### src/rtl/seg7_pkg.sv
// ----------------------------------------------------------------------------
// seg7_pkg
// Shared types and constants for the 8-digit 7-segment display driver.
//   NUM_DIGITS      number of multiplexed digits
//   seg_t           7-bit segment pattern {a,b,c,d,e,f,g}, 1 = lit
//   SEG_0..SEG_9    patterns for BCD digits 0-9
//   SEG_BLANK       pattern shown for BCD codes 10-15
//   COM_OFF/DATA_OFF  output values that switch every digit off
//   bcd_to_seg()    BCD nibble to segment pattern lookup
// ----------------------------------------------------------------------------
package seg7_pkg;

  localparam int NUM_DIGITS = 8;

  typedef logic [6:0] seg_t;

  localparam seg_t SEG_0     = 7'b1111110;
  localparam seg_t SEG_1     = 7'b0110000;
  localparam seg_t SEG_2     = 7'b1101101;
  localparam seg_t SEG_3     = 7'b1111001;
  localparam seg_t SEG_4     = 7'b0110011;
  localparam seg_t SEG_5     = 7'b1011011;
  localparam seg_t SEG_6     = 7'b1011111;
  localparam seg_t SEG_7     = 7'b1110000;
  localparam seg_t SEG_8     = 7'b1111111;
  localparam seg_t SEG_9     = 7'b1111011;
  localparam seg_t SEG_BLANK = 7'b0000000;

  localparam logic [7:0] COM_OFF  = 8'hFF;
  localparam logic [7:0] DATA_OFF = 8'h00;

  function automatic seg_t bcd_to_seg(input logic [3:0] bcd);
    seg_t seg;
    case (bcd)
      4'd0:    seg = SEG_0;
      4'd1:    seg = SEG_1;
      4'd2:    seg = SEG_2;
      4'd3:    seg = SEG_3;
      4'd4:    seg = SEG_4;
      4'd5:    seg = SEG_5;
      4'd6:    seg = SEG_6;
      4'd7:    seg = SEG_7;
      4'd8:    seg = SEG_8;
      4'd9:    seg = SEG_9;
      default: seg = SEG_BLANK;
    endcase
    return seg;
  endfunction

endpackage

### src/rtl/seg7_ctrl_if.sv
// ----------------------------------------------------------------------------
// seg7_ctrl_if
// Bundles the digit inputs and the display outputs of seg7_ctrl.
//   DIG0..DIG7  segment pattern per digit, DIG0 is the leftmost digit
//   SEG_COM     digit select, active-low, bit 7 = DIG0 ... bit 0 = DIG7
//   SEG_DATA    {a,b,c,d,e,f,g,dp}, active-high, dp always 0
// Modports:
//   master  digit source, observes the display outputs
//   slave   the display driver
// ----------------------------------------------------------------------------
interface seg7_ctrl_if;
  import seg7_pkg::*;

  seg_t       DIG0, DIG1, DIG2, DIG3, DIG4, DIG5, DIG6, DIG7;
  logic [7:0] SEG_COM;
  logic [7:0] SEG_DATA;

  modport master (
    output DIG0, DIG1, DIG2, DIG3, DIG4, DIG5, DIG6, DIG7,
    input  SEG_COM, SEG_DATA
  );

  modport slave (
    input  DIG0, DIG1, DIG2, DIG3, DIG4, DIG5, DIG6, DIG7,
    output SEG_COM, SEG_DATA
  );
endinterface

### src/rtl/seg7_scan_timer.sv
// ----------------------------------------------------------------------------
// seg7_scan_timer
// Prescaler counting 0..SCAN_DIV-1 and the 3-bit digit index it advances.
//   CLK     system clock
//   RST     asynchronous active-high reset (prescaler and index to 0)
//   tick_o  high in the cycle where the prescaler equals SCAN_DIV-1
//   idx_o   currently selected digit, wraps 7 -> 0
// ----------------------------------------------------------------------------
module seg7_scan_timer #(
  parameter int unsigned SCAN_DIV = 10000
) (
  input  logic       CLK,
  input  logic       RST,
  output logic       tick_o,
  output logic [2:0] idx_o
);

  // A 1-bit counter is kept for SCAN_DIV=1; it simply stays at 0.
  localparam int unsigned PW = (SCAN_DIV > 1) ? $clog2(SCAN_DIV) : 1;
  localparam logic [PW-1:0] LAST = PW'(SCAN_DIV - 1);

  logic [PW-1:0] presc_q, presc_d;
  logic [2:0]    idx_q, idx_d;
  logic          tick;

  assign tick = (presc_q == LAST);

  always_comb begin
    presc_d = tick ? '0 : presc_q + 1'b1;
    idx_d   = tick ? 3'(idx_q + 3'd1) : idx_q;
  end

  // NOTE: state registers use non-blocking assignments so every flop samples
  // values from before the edge, regardless of process evaluation order.
  always_ff @(posedge CLK or posedge RST) begin
    if (RST) begin
      presc_q <= '0;
      idx_q   <= '0;
    end else begin
      presc_q <= presc_d;
      idx_q   <= idx_d;
    end
  end

  assign tick_o = tick;
  assign idx_o  = idx_q;

endmodule

### src/rtl/seg7_ctrl.sv
// ----------------------------------------------------------------------------
// seg7_ctrl
// Time-multiplexed driver for an 8-digit common-cathode 7-segment display.
// Each digit is selected for SCAN_DIV cycles; outputs are registered and
// refreshed every cycle from the live (unlatched) digit inputs.
//   CLK   system clock
//   RST   asynchronous active-high reset (SEG_COM=FF, SEG_DATA=00)
//   bus   seg7_ctrl_if.slave: DIG0..DIG7 in, SEG_COM/SEG_DATA out
// Parameter SCAN_DIV: cycles per digit slot, 1..2^20.
// Optional macro SEG7_DEGHOST_EN: blanks the outputs for one cycle after
// every scan tick (requires SCAN_DIV >= 2).
// ----------------------------------------------------------------------------
module seg7_ctrl
  import seg7_pkg::*;
#(
  parameter int unsigned SCAN_DIV = 10000
) (
  input  logic        CLK,
  input  logic        RST,
  seg7_ctrl_if.slave  bus
);

  logic       tick;
  logic [2:0] idx;

  seg7_scan_timer #(.SCAN_DIV(SCAN_DIV)) u_scan_timer (
    .CLK    (CLK),
    .RST    (RST),
    .tick_o (tick),
    .idx_o  (idx)
  );

  seg_t       dig_arr [NUM_DIGITS];
  logic [7:0] seg_com_q, seg_com_d;
  logic [7:0] seg_data_q, seg_data_d;

  always_comb begin
    dig_arr[0] = bus.DIG0;
    dig_arr[1] = bus.DIG1;
    dig_arr[2] = bus.DIG2;
    dig_arr[3] = bus.DIG3;
    dig_arr[4] = bus.DIG4;
    dig_arr[5] = bus.DIG5;
    dig_arr[6] = bus.DIG6;
    dig_arr[7] = bus.DIG7;
  end

  // NOTE: every output of this block gets a value before any condition, so
  // no path leaves a signal unassigned and no latch is inferred.
  always_comb begin
    seg_com_d  = ~(8'b1000_0000 >> idx);
    seg_data_d = {dig_arr[idx], 1'b0};
`ifdef SEG7_DEGHOST_EN
    // The index moves at the end of the tick cycle; blanking the value
    // registered there keeps the old and new digit from overlapping.
    if (tick) begin
      seg_com_d  = COM_OFF;
      seg_data_d = DATA_OFF;
    end
`endif
  end

`ifndef SEG7_DEGHOST_EN
  logic unused_tick;
  assign unused_tick = tick;
`endif

  always_ff @(posedge CLK or posedge RST) begin
    if (RST) begin
      seg_com_q  <= COM_OFF;
      seg_data_q <= DATA_OFF;
    end else begin
      seg_com_q  <= seg_com_d;
      seg_data_q <= seg_data_d;
    end
  end

  assign bus.SEG_COM  = seg_com_q;
  assign bus.SEG_DATA = seg_data_q;

endmodule

### src/flat_wrapper.sv
// flat-port wrapper written by rule: the top's interface ports become plain ports
module seg7_ctrl_flat import seg7_pkg::*;
#(
  parameter int unsigned SCAN_DIV = 10000
)
  (CLK, RST, bus_DIG0, bus_DIG1, bus_DIG2, bus_DIG3, bus_DIG4, bus_DIG5, bus_DIG6, bus_DIG7, bus_SEG_COM, bus_SEG_DATA);
  seg7_ctrl_if bus_i ();
  input  logic CLK;
  input  logic RST;
  input wire logic [$bits(bus_i.DIG0)-1:0] bus_DIG0;
  input wire logic [$bits(bus_i.DIG1)-1:0] bus_DIG1;
  input wire logic [$bits(bus_i.DIG2)-1:0] bus_DIG2;
  input wire logic [$bits(bus_i.DIG3)-1:0] bus_DIG3;
  input wire logic [$bits(bus_i.DIG4)-1:0] bus_DIG4;
  input wire logic [$bits(bus_i.DIG5)-1:0] bus_DIG5;
  input wire logic [$bits(bus_i.DIG6)-1:0] bus_DIG6;
  input wire logic [$bits(bus_i.DIG7)-1:0] bus_DIG7;
  output wire logic [$bits(bus_i.SEG_COM)-1:0] bus_SEG_COM;
  output wire logic [$bits(bus_i.SEG_DATA)-1:0] bus_SEG_DATA;
  assign bus_i.DIG0 = bus_DIG0;
  assign bus_i.DIG1 = bus_DIG1;
  assign bus_i.DIG2 = bus_DIG2;
  assign bus_i.DIG3 = bus_DIG3;
  assign bus_i.DIG4 = bus_DIG4;
  assign bus_i.DIG5 = bus_DIG5;
  assign bus_i.DIG6 = bus_DIG6;
  assign bus_i.DIG7 = bus_DIG7;
  assign bus_SEG_COM = bus_i.SEG_COM;
  assign bus_SEG_DATA = bus_i.SEG_DATA;
  seg7_ctrl #(.SCAN_DIV(SCAN_DIV)) u_core (.CLK(CLK), .RST(RST), .bus(bus_i));
endmodule
### config.mk
export PLATFORM = ihp-sg13g2
export DESIGN_NAME = seg7_ctrl_flat
export DESIGN_NICKNAME = d
export VERILOG_FILES = /design/src/rtl/seg7_pkg.sv /design/src/rtl/seg7_ctrl_if.sv /design/src/rtl/seg7_scan_timer.sv /design/src/rtl/seg7_ctrl.sv /design/src/flat_wrapper.sv
export SDC_FILE = /design/constraint.sdc
export NUM_CORES = 1
export LEC_CHECK = 0
export ABC_CLOCK_PERIOD_IN_PS = 1200
export BUFFER_PORTS_ARGS = -buffer_cell sg13g2_buf_2
export CAP_MARGIN = 30
export CORE_ASPECT_RATIO = 0.8
export CORE_MARGIN = 22
export CORE_UTILIZATION = 25
export CTS_CLUSTER_SIZE = 5
export DETAILED_ROUTE_END_ITERATION = 6
export GPL_TIMING_DRIVEN = 0
export HOLD_SLACK_MARGIN = 0.12
export SLEW_MARGIN = 15
export SYNTH_ARGS = -nofsm -noshare
export SYNTH_HDL_FRONTEND = slang
export SYNTH_SLANG_ARGS = --single-unit
export TNS_END_PERCENT = 1
### constraint.sdc
create_clock -name CLK -period 1.2 [get_ports CLK]
set_input_delay 0.06 -clock CLK [delete_from_list [all_inputs] [get_ports CLK]]
set_output_delay 0.06 -clock CLK [all_outputs]
set_load 0.03 [all_outputs]
==> flow_summary.toml, run 1 <==
[timing]
setup_viol = 0
finalWorstPathRequiredPeriod_ns = 1.14
max_freq_mhz = 877
timing_max_transition_violations_final = 0
worst_pin_slew_ns = 0.265
fin_crit_sh = 0.950
setup_tns_ns = 0
rsz0062_at_grt = "no"
maxSlewHeadroom = 0.894
skew_ns = 0.00456
max_fanout_violation_count = 0
timing_hold_violations_final = 0

[routing]
drc_violations_left = 0
routed-wl-metal4_um = 64
routedLengthmetal2_um = 3500
detail_route.vias_per_cell = 5.63
routed_wirelength_um = 6600
ant_nets = 0
routedWlPerCell_um = 29.3
detail_route.first_pass.iterations = 4
metal3_wirelength_um = 3030
detailedRoute.firstIterationViolations = 34
detailroute.via_count = 1266

[global_route]
pin_count_of_the_biggest_net_entering_global_routing = 9
global_route.usage.total = 0.0395
globalRouteOverflowTotal = 0
initial_antenna_violation_count = 0
first_global_vias = 1390
wire_length_of_the_first_global_routing_pass_um = 9790

[cts]
worstSkewPairLatency_ns = 0.22
clock_tree.buffer_depth = 2
clock_buffer_count_from_cts = 9
numClockSinks = 32
ctsRootBufferMaster = "sg13g2_buf_4"
ctsHtreeMaxLevel = 3
tritoncts = "built"
worst_setup_hold_path_clk_slew_ns = 0.04

[worst_setup_path]
critical_path_rt_ns = 1.30
setup_crit_start_kind = "flop"
critical_path_class = "flop to flop"
worst_setup_path_end_kind = "flop"
worst_ep_arrival_time_ns = 1.25
largest_fanout_on_the_critical_path = 8

[logic_synthesis]
post_synth_num_cell_types = 26
synth_nets = 191
synth.yosys.warnings = 1
synth_seq_cells = 32
synthesis.instances = 133
yosysSeqAreaShare = 0.516
synth_area_um2 = 3040
syn_area_per_cell_um2 = 22.8

[finish]
finish.utilization = 0.337
layout.nets = 285
num_antenna_cells = 0
layout-area-overhead-vs-synth_pct = 29.0
drive_gt1_frac = 0.413

[power_and_ir_drop]
irDropWorstVdd_mv = 15.6
static-leakage-power_uw = 0.499
power_density_nw_per_um2 = 528

[floorplanning]
die_area_um2 = 23800
core_um2 = 11600
initial_core_util = 0.262
io_pins = 74
die_y_um = 143
placement_rows = 25
tapcell.inserted = 0
die_width_um = 167

[placement]
gp_routability_congestion = 0.578
dpl.hpwl_um = 5550
placement.io_buffers = 72

[worst_hold_path]
hold_class = "input port to flop"

[job]
drv_cap = 0

[outcome]
outcome = "finished, final reports clean"
==> critical path: stages (launching register included) <==
cell and delay (ns):
sg13g2_dfrbpq_2 0.21, sg13g2_and4_1 0.18, sg13g2_buf_4 0.11, sg13g2_buf_2 0.12, sg13g2_and2_2 0.14, sg13g2_nand3_1 0.11, sg13g2_mux2_1 0.15
==> cell usage in the layout, fill, tap and decap left out, drive strengths merged <==
cell type,count
a21oi,2
a221oi,1
and2,4
and3,3
and4,3
buf,102
dfrbpq,32
inv,15
mux2,9
mux4,14
nand2,3
nand2b,2
nand3,7
nand4,3
nor2,2
nor2b,1
nor3,4
nor4,2
or2,1
or3,1
tielo,1
xnor2,11
xor2,2
==> synthesized netlist by cell type (all sizes together) <==
cell	number	area [um2]
nand4	3	32.7
and3	3	38.1
nand3	7	63.5
inv	15	81.6
nor2b	1	9.07
mux4	14	533
mux2	9	163
or2	1	9.07
xnor2	11	160
tielo	1	7.26
a221oi	1	14.5
dfrbpq	32	1570
xor2	2	29.0
nor3	4	36.3
nor4	2	43.5
buf	10	83.5
and4	3	43.5
and2	4	36.3
nor2	2	14.5
nand2b	2	18.1
or3	1	12.7
a21oi	2	18.1
nand2	3	21.8
==> worst paths after layout <==
path,start,end,slack [ns],depth (start not counted)
min reg2reg,u_core.u_scan_timer.presc_q[0],u_core.u_scan_timer.presc_q[0],0.28,1
min,bus_DIG2[6],u_core.bus.SEG_DATA[7],0.18,3
max reg2reg,u_core.u_scan_timer.presc_q[0],u_core.u_scan_timer.presc_q[10],0.06,6
min in group asynchronous,RST,u_core.bus.SEG_COM[5],0.20,3
max in group asynchronous,RST,u_core.bus.SEG_DATA[4],0.70,4
max,u_core.u_scan_timer.presc_q[0],u_core.u_scan_timer.presc_q[10],0.06,6
==> cell families (layout without fill, tap and decap cells) <==
family / after synthesis / after routing / synth area share
and+or+nand+nor: 36 / 36 / 0.125
DFF: 32 / 32 / 0.516
buffers and inverters: 25 / 117 / 0.0544
muxes: 23 / 23 / 0.229
xor gates and xnor gates: 13 / 13 / 0.0621
AOI/OAI and AO/OA: 3 / 3 / 0.0108
other: 1 / 1 / 0.00239
==> sequential cells by signal, indices dropped and copies added, names as in the netlist <==
name	flops
u_core.bus.SEG_COM	8
u_core.bus.SEG_DATA	7
u_core.u_scan_timer.idx_o	3
u_core.u_scan_timer.presc_q	14
==> final cells by class <==
type	instances	area (um2)
plain buffers	10	83.5
repair buffers	83	744
clock buffers	9	131
tie cells	1	7.26
fillers	761	7690
inverters	15	81.6
flip-flops and latches	32	1570
multi-input cells	75	1300
==> per-layer routing <==
metal | track usage | vias to the layer above | part of all wire
Metal1 | - | 693 | -
Metal2 | 0.0945 | 567 | 0.53
Metal3 | 0.0670 | 6 | 0.46
Metal4 | 0 | 0 | 0.0097
Metal5 | 0 | - | 0
==> metrics by stage <==
stage | power (uW) | setup slack (ns) | cells | cell area, um2 | hold slack, ns
after floorplan | 1490 | 0.246 | 133 | 3040 | 0.259
after global placement | 1570 | 0.0923 | 205 | 3690 | 0.270
after detailed placement | 1570 | -0.0660 | 216 | 3770 | 0.271
after CTS | 2080 | 0.0126 | 225 | 3910 | 0.169
after global routing | 2140 | 0.00561 | 225 | 3920 | 0.159
final | 2070 | 0.0595 | 225 | 3920 | 0.179
==> where the power goes <==
| group | switching (uW) | internal (uW) | total [uW] |
|---|---|---|---|
| logic | 50.1 | 78.1 | 128 |
| clock network | 238 | 273 | 512 |
| registers | 1.79 | 1430 | 1430 |
==> timing repair <==
action | CTS | global route
hold buffers | 0 | 0
setup endpoints to repair | 8 | 3
cloned | 0 | 0
setup buffers | 0 | 0
pin swaps | 0 | 1
resized for setup | 3 | 4
No activity file was read; power rests on OpenSTA's default activity.
==> run 2: changes to the inputs <==
Settings changed: CORE_ASPECT_RATIO 0.8 to 0.9.
==> flow_summary.toml, run 2 (synthesized netlist as in run 1, its figures left out) <==
[outcome]
outcome = "finished, final reports clean"

[routing]
ant_nets = 0
drc_violations_left = 0
routedWlPerCell_um = 29.5
detailedRoute.firstIterationViolations = 21
detail_route.vias_per_cell = 5.59
detailroute.via_count = 1269
detail_route.first_pass.iterations = 3
routed_wirelength_um = 6700

[job]
drv_cap = 0

[timing]
max_fanout_violation_count = 0
maxSlewHeadroom = 0.900
worst_pin_slew_ns = 0.250
setup_viol = 0
skew_ns = 0.00267
fin_crit_sh = 0.937
max_freq_mhz = 889
timing_max_transition_violations_final = 0
whs_ns = 0.184
finalWorstPathRequiredPeriod_ns = 1.12
timing_hold_violations_final = 0

[global_route]
grtUsagemetal2 = 0.100
grt_use_metal4 = 0
pin_count_of_the_biggest_net_entering_global_routing = 9
gr-max-usage-layer = "Metal2"
wire_length_of_the_first_global_routing_pass_um = 10000
globalRouteOverflowTotal = 0
global_route.usage.metal3 = 0.0640
initial_antenna_violation_count = 0
first_global_vias = 1392
global_route.usage.total = 0.0399

[worst_hold_path]
hold_class = "input port to flop"

[floorplanning]
core_um2 = 11800
die_area_um2 = 23800
tapcell.inserted = 0
die_width_um = 160
die_y_um = 149
initial_core_util = 0.257
io_pins = 74
placement_rows = 27

[cts]
numClockSinks = 32
worst_setup_hold_path_clk_slew_ns = 0.04
cts-hold-fix-buffers = 0
ctsHtreeMaxLevel = 3
clock_tree.buffer_depth = 2
ctsRootBufferMaster = "sg13g2_buf_4"
clock_buffer_count_from_cts = 9
worstSkewPairLatency_ns = 0.22
tritoncts = "built"

[finish]
layout_common_cells = "sg13g2_buf_2 (75), sg13g2_dfrbpq_1 (30), sg13g2_buf_1 (17), sg13g2_inv_1 (15), sg13g2_mux4_1 (14)"
layout.nets = 287
fin_area_um2 = 3940
registers.top_by_ff_count = "u_core.u_scan_timer.presc_q"
layout-area-overhead-vs-synth_pct = 29.6
final_common_cell = "sg13g2_buf_2"
num_antenna_cells = 0
drive_gt1_frac = 0.410
largest_reg_flops = 14

[worst_setup_path]
timing.critical_path.slowest_stage_cell = "sg13g2_dfrbpq_1"
worst_setup_path_end_kind = "flop"
critical-path-top-cell-by-count = "sg13g2_buf_4"
critical_path_class = "flop to flop"
worst_ep_arrival_time_ns = 1.21
critical_path_rt_ns = 1.29
critical-path-max-stage-delay_ns = 0.21
largest_fanout_on_the_critical_path = 8
crit_path_cell_trace = "and4_1, buf_4, buf_4, nand2_1, nor4_2, xnor2_1"
setup_crit_start_kind = "flop"

[placement]
dpl.hpwl_um = 5630
placement.io_buffers = 72
detailed_place.area_um2 = 3770
gp_routability_congestion = 0.566

[power_and_ir_drop]
irDropWorstVdd_mv = 5.01
power_density_nw_per_um2 = 524
static-leakage-power_uw = 0.512
[run 2: final cells by class]
cell class,instances,area [um2]
buffer,10,83.5
clock buffer,9,131
multi-input combinational,75,1300
timing repair buffer,85,764
sequential,32,1570
tie,1,7.26
inverter,15,81.6
fill,768,7870
[run 2: critical path: cells and delay by family, from the launching register on]
family / cells / cell delay [ns]
xor gates and xnor gates: 1 / 0.13
buffers and inverters: 2 / 0.21
DFF: 1 / 0.21
and+or+nand+nor: 3 / 0.44
[run 2: what timing repair did]
action                                  in CTS  in global routing
gates cloned                                 0                  0
setup buffers                                0                  2
endpoints found under the setup margin       8                  3
pin swaps                                    0                  2
gates resized for setup                      3                  5
[run 2: power by group]
group	total, uW	switching (uW)	internal [uW]
Clock	503	229	273
Combinational	130	51.6	78.1
Sequential	1430	1.65	1430
[run 2: layer usage]
layer	routed length (um)	share of wire
Metal3	2820	0.42
Metal5	0	0
Metal2	3860	0.58
Metal4	8	0.0012
[run 2: final timing paths]
path | start | to | slack [ns] | cells after the start
max | u_core.u_scan_timer.presc_q[2] | u_core.u_scan_timer.idx_o[0] | 0.08 | 6
min in group asynchronous | RST | u_core.bus.SEG_COM[7] | 0.20 | 3
max in group asynchronous | RST | u_core.u_scan_timer.presc_q[0] | 0.69 | 4
max reg2reg | u_core.u_scan_timer.presc_q[2] | u_core.u_scan_timer.idx_o[0] | 0.08 | 6
min reg2reg | u_core.u_scan_timer.presc_q[0] | u_core.u_scan_timer.presc_q[0] | 0.27 | 1
min | bus_DIG1[2] | u_core.bus.SEG_DATA[3] | 0.18 | 3
[run 2: stage by stage]
stage               utilization  cells  total power (uW)  setup slack [ns]  setup TNS (ns)
floorplan                     -    133              1490             0.246               0
CTS                       0.331    225              2080            0.0456               0
detailed placement        0.319    216              1570           -0.0659          -0.383
global route              0.333    227              2120           -0.0115         -0.0115
global placement          0.313    205              1570            0.0981               0
finish                    0.333    227              2060            0.0756               0
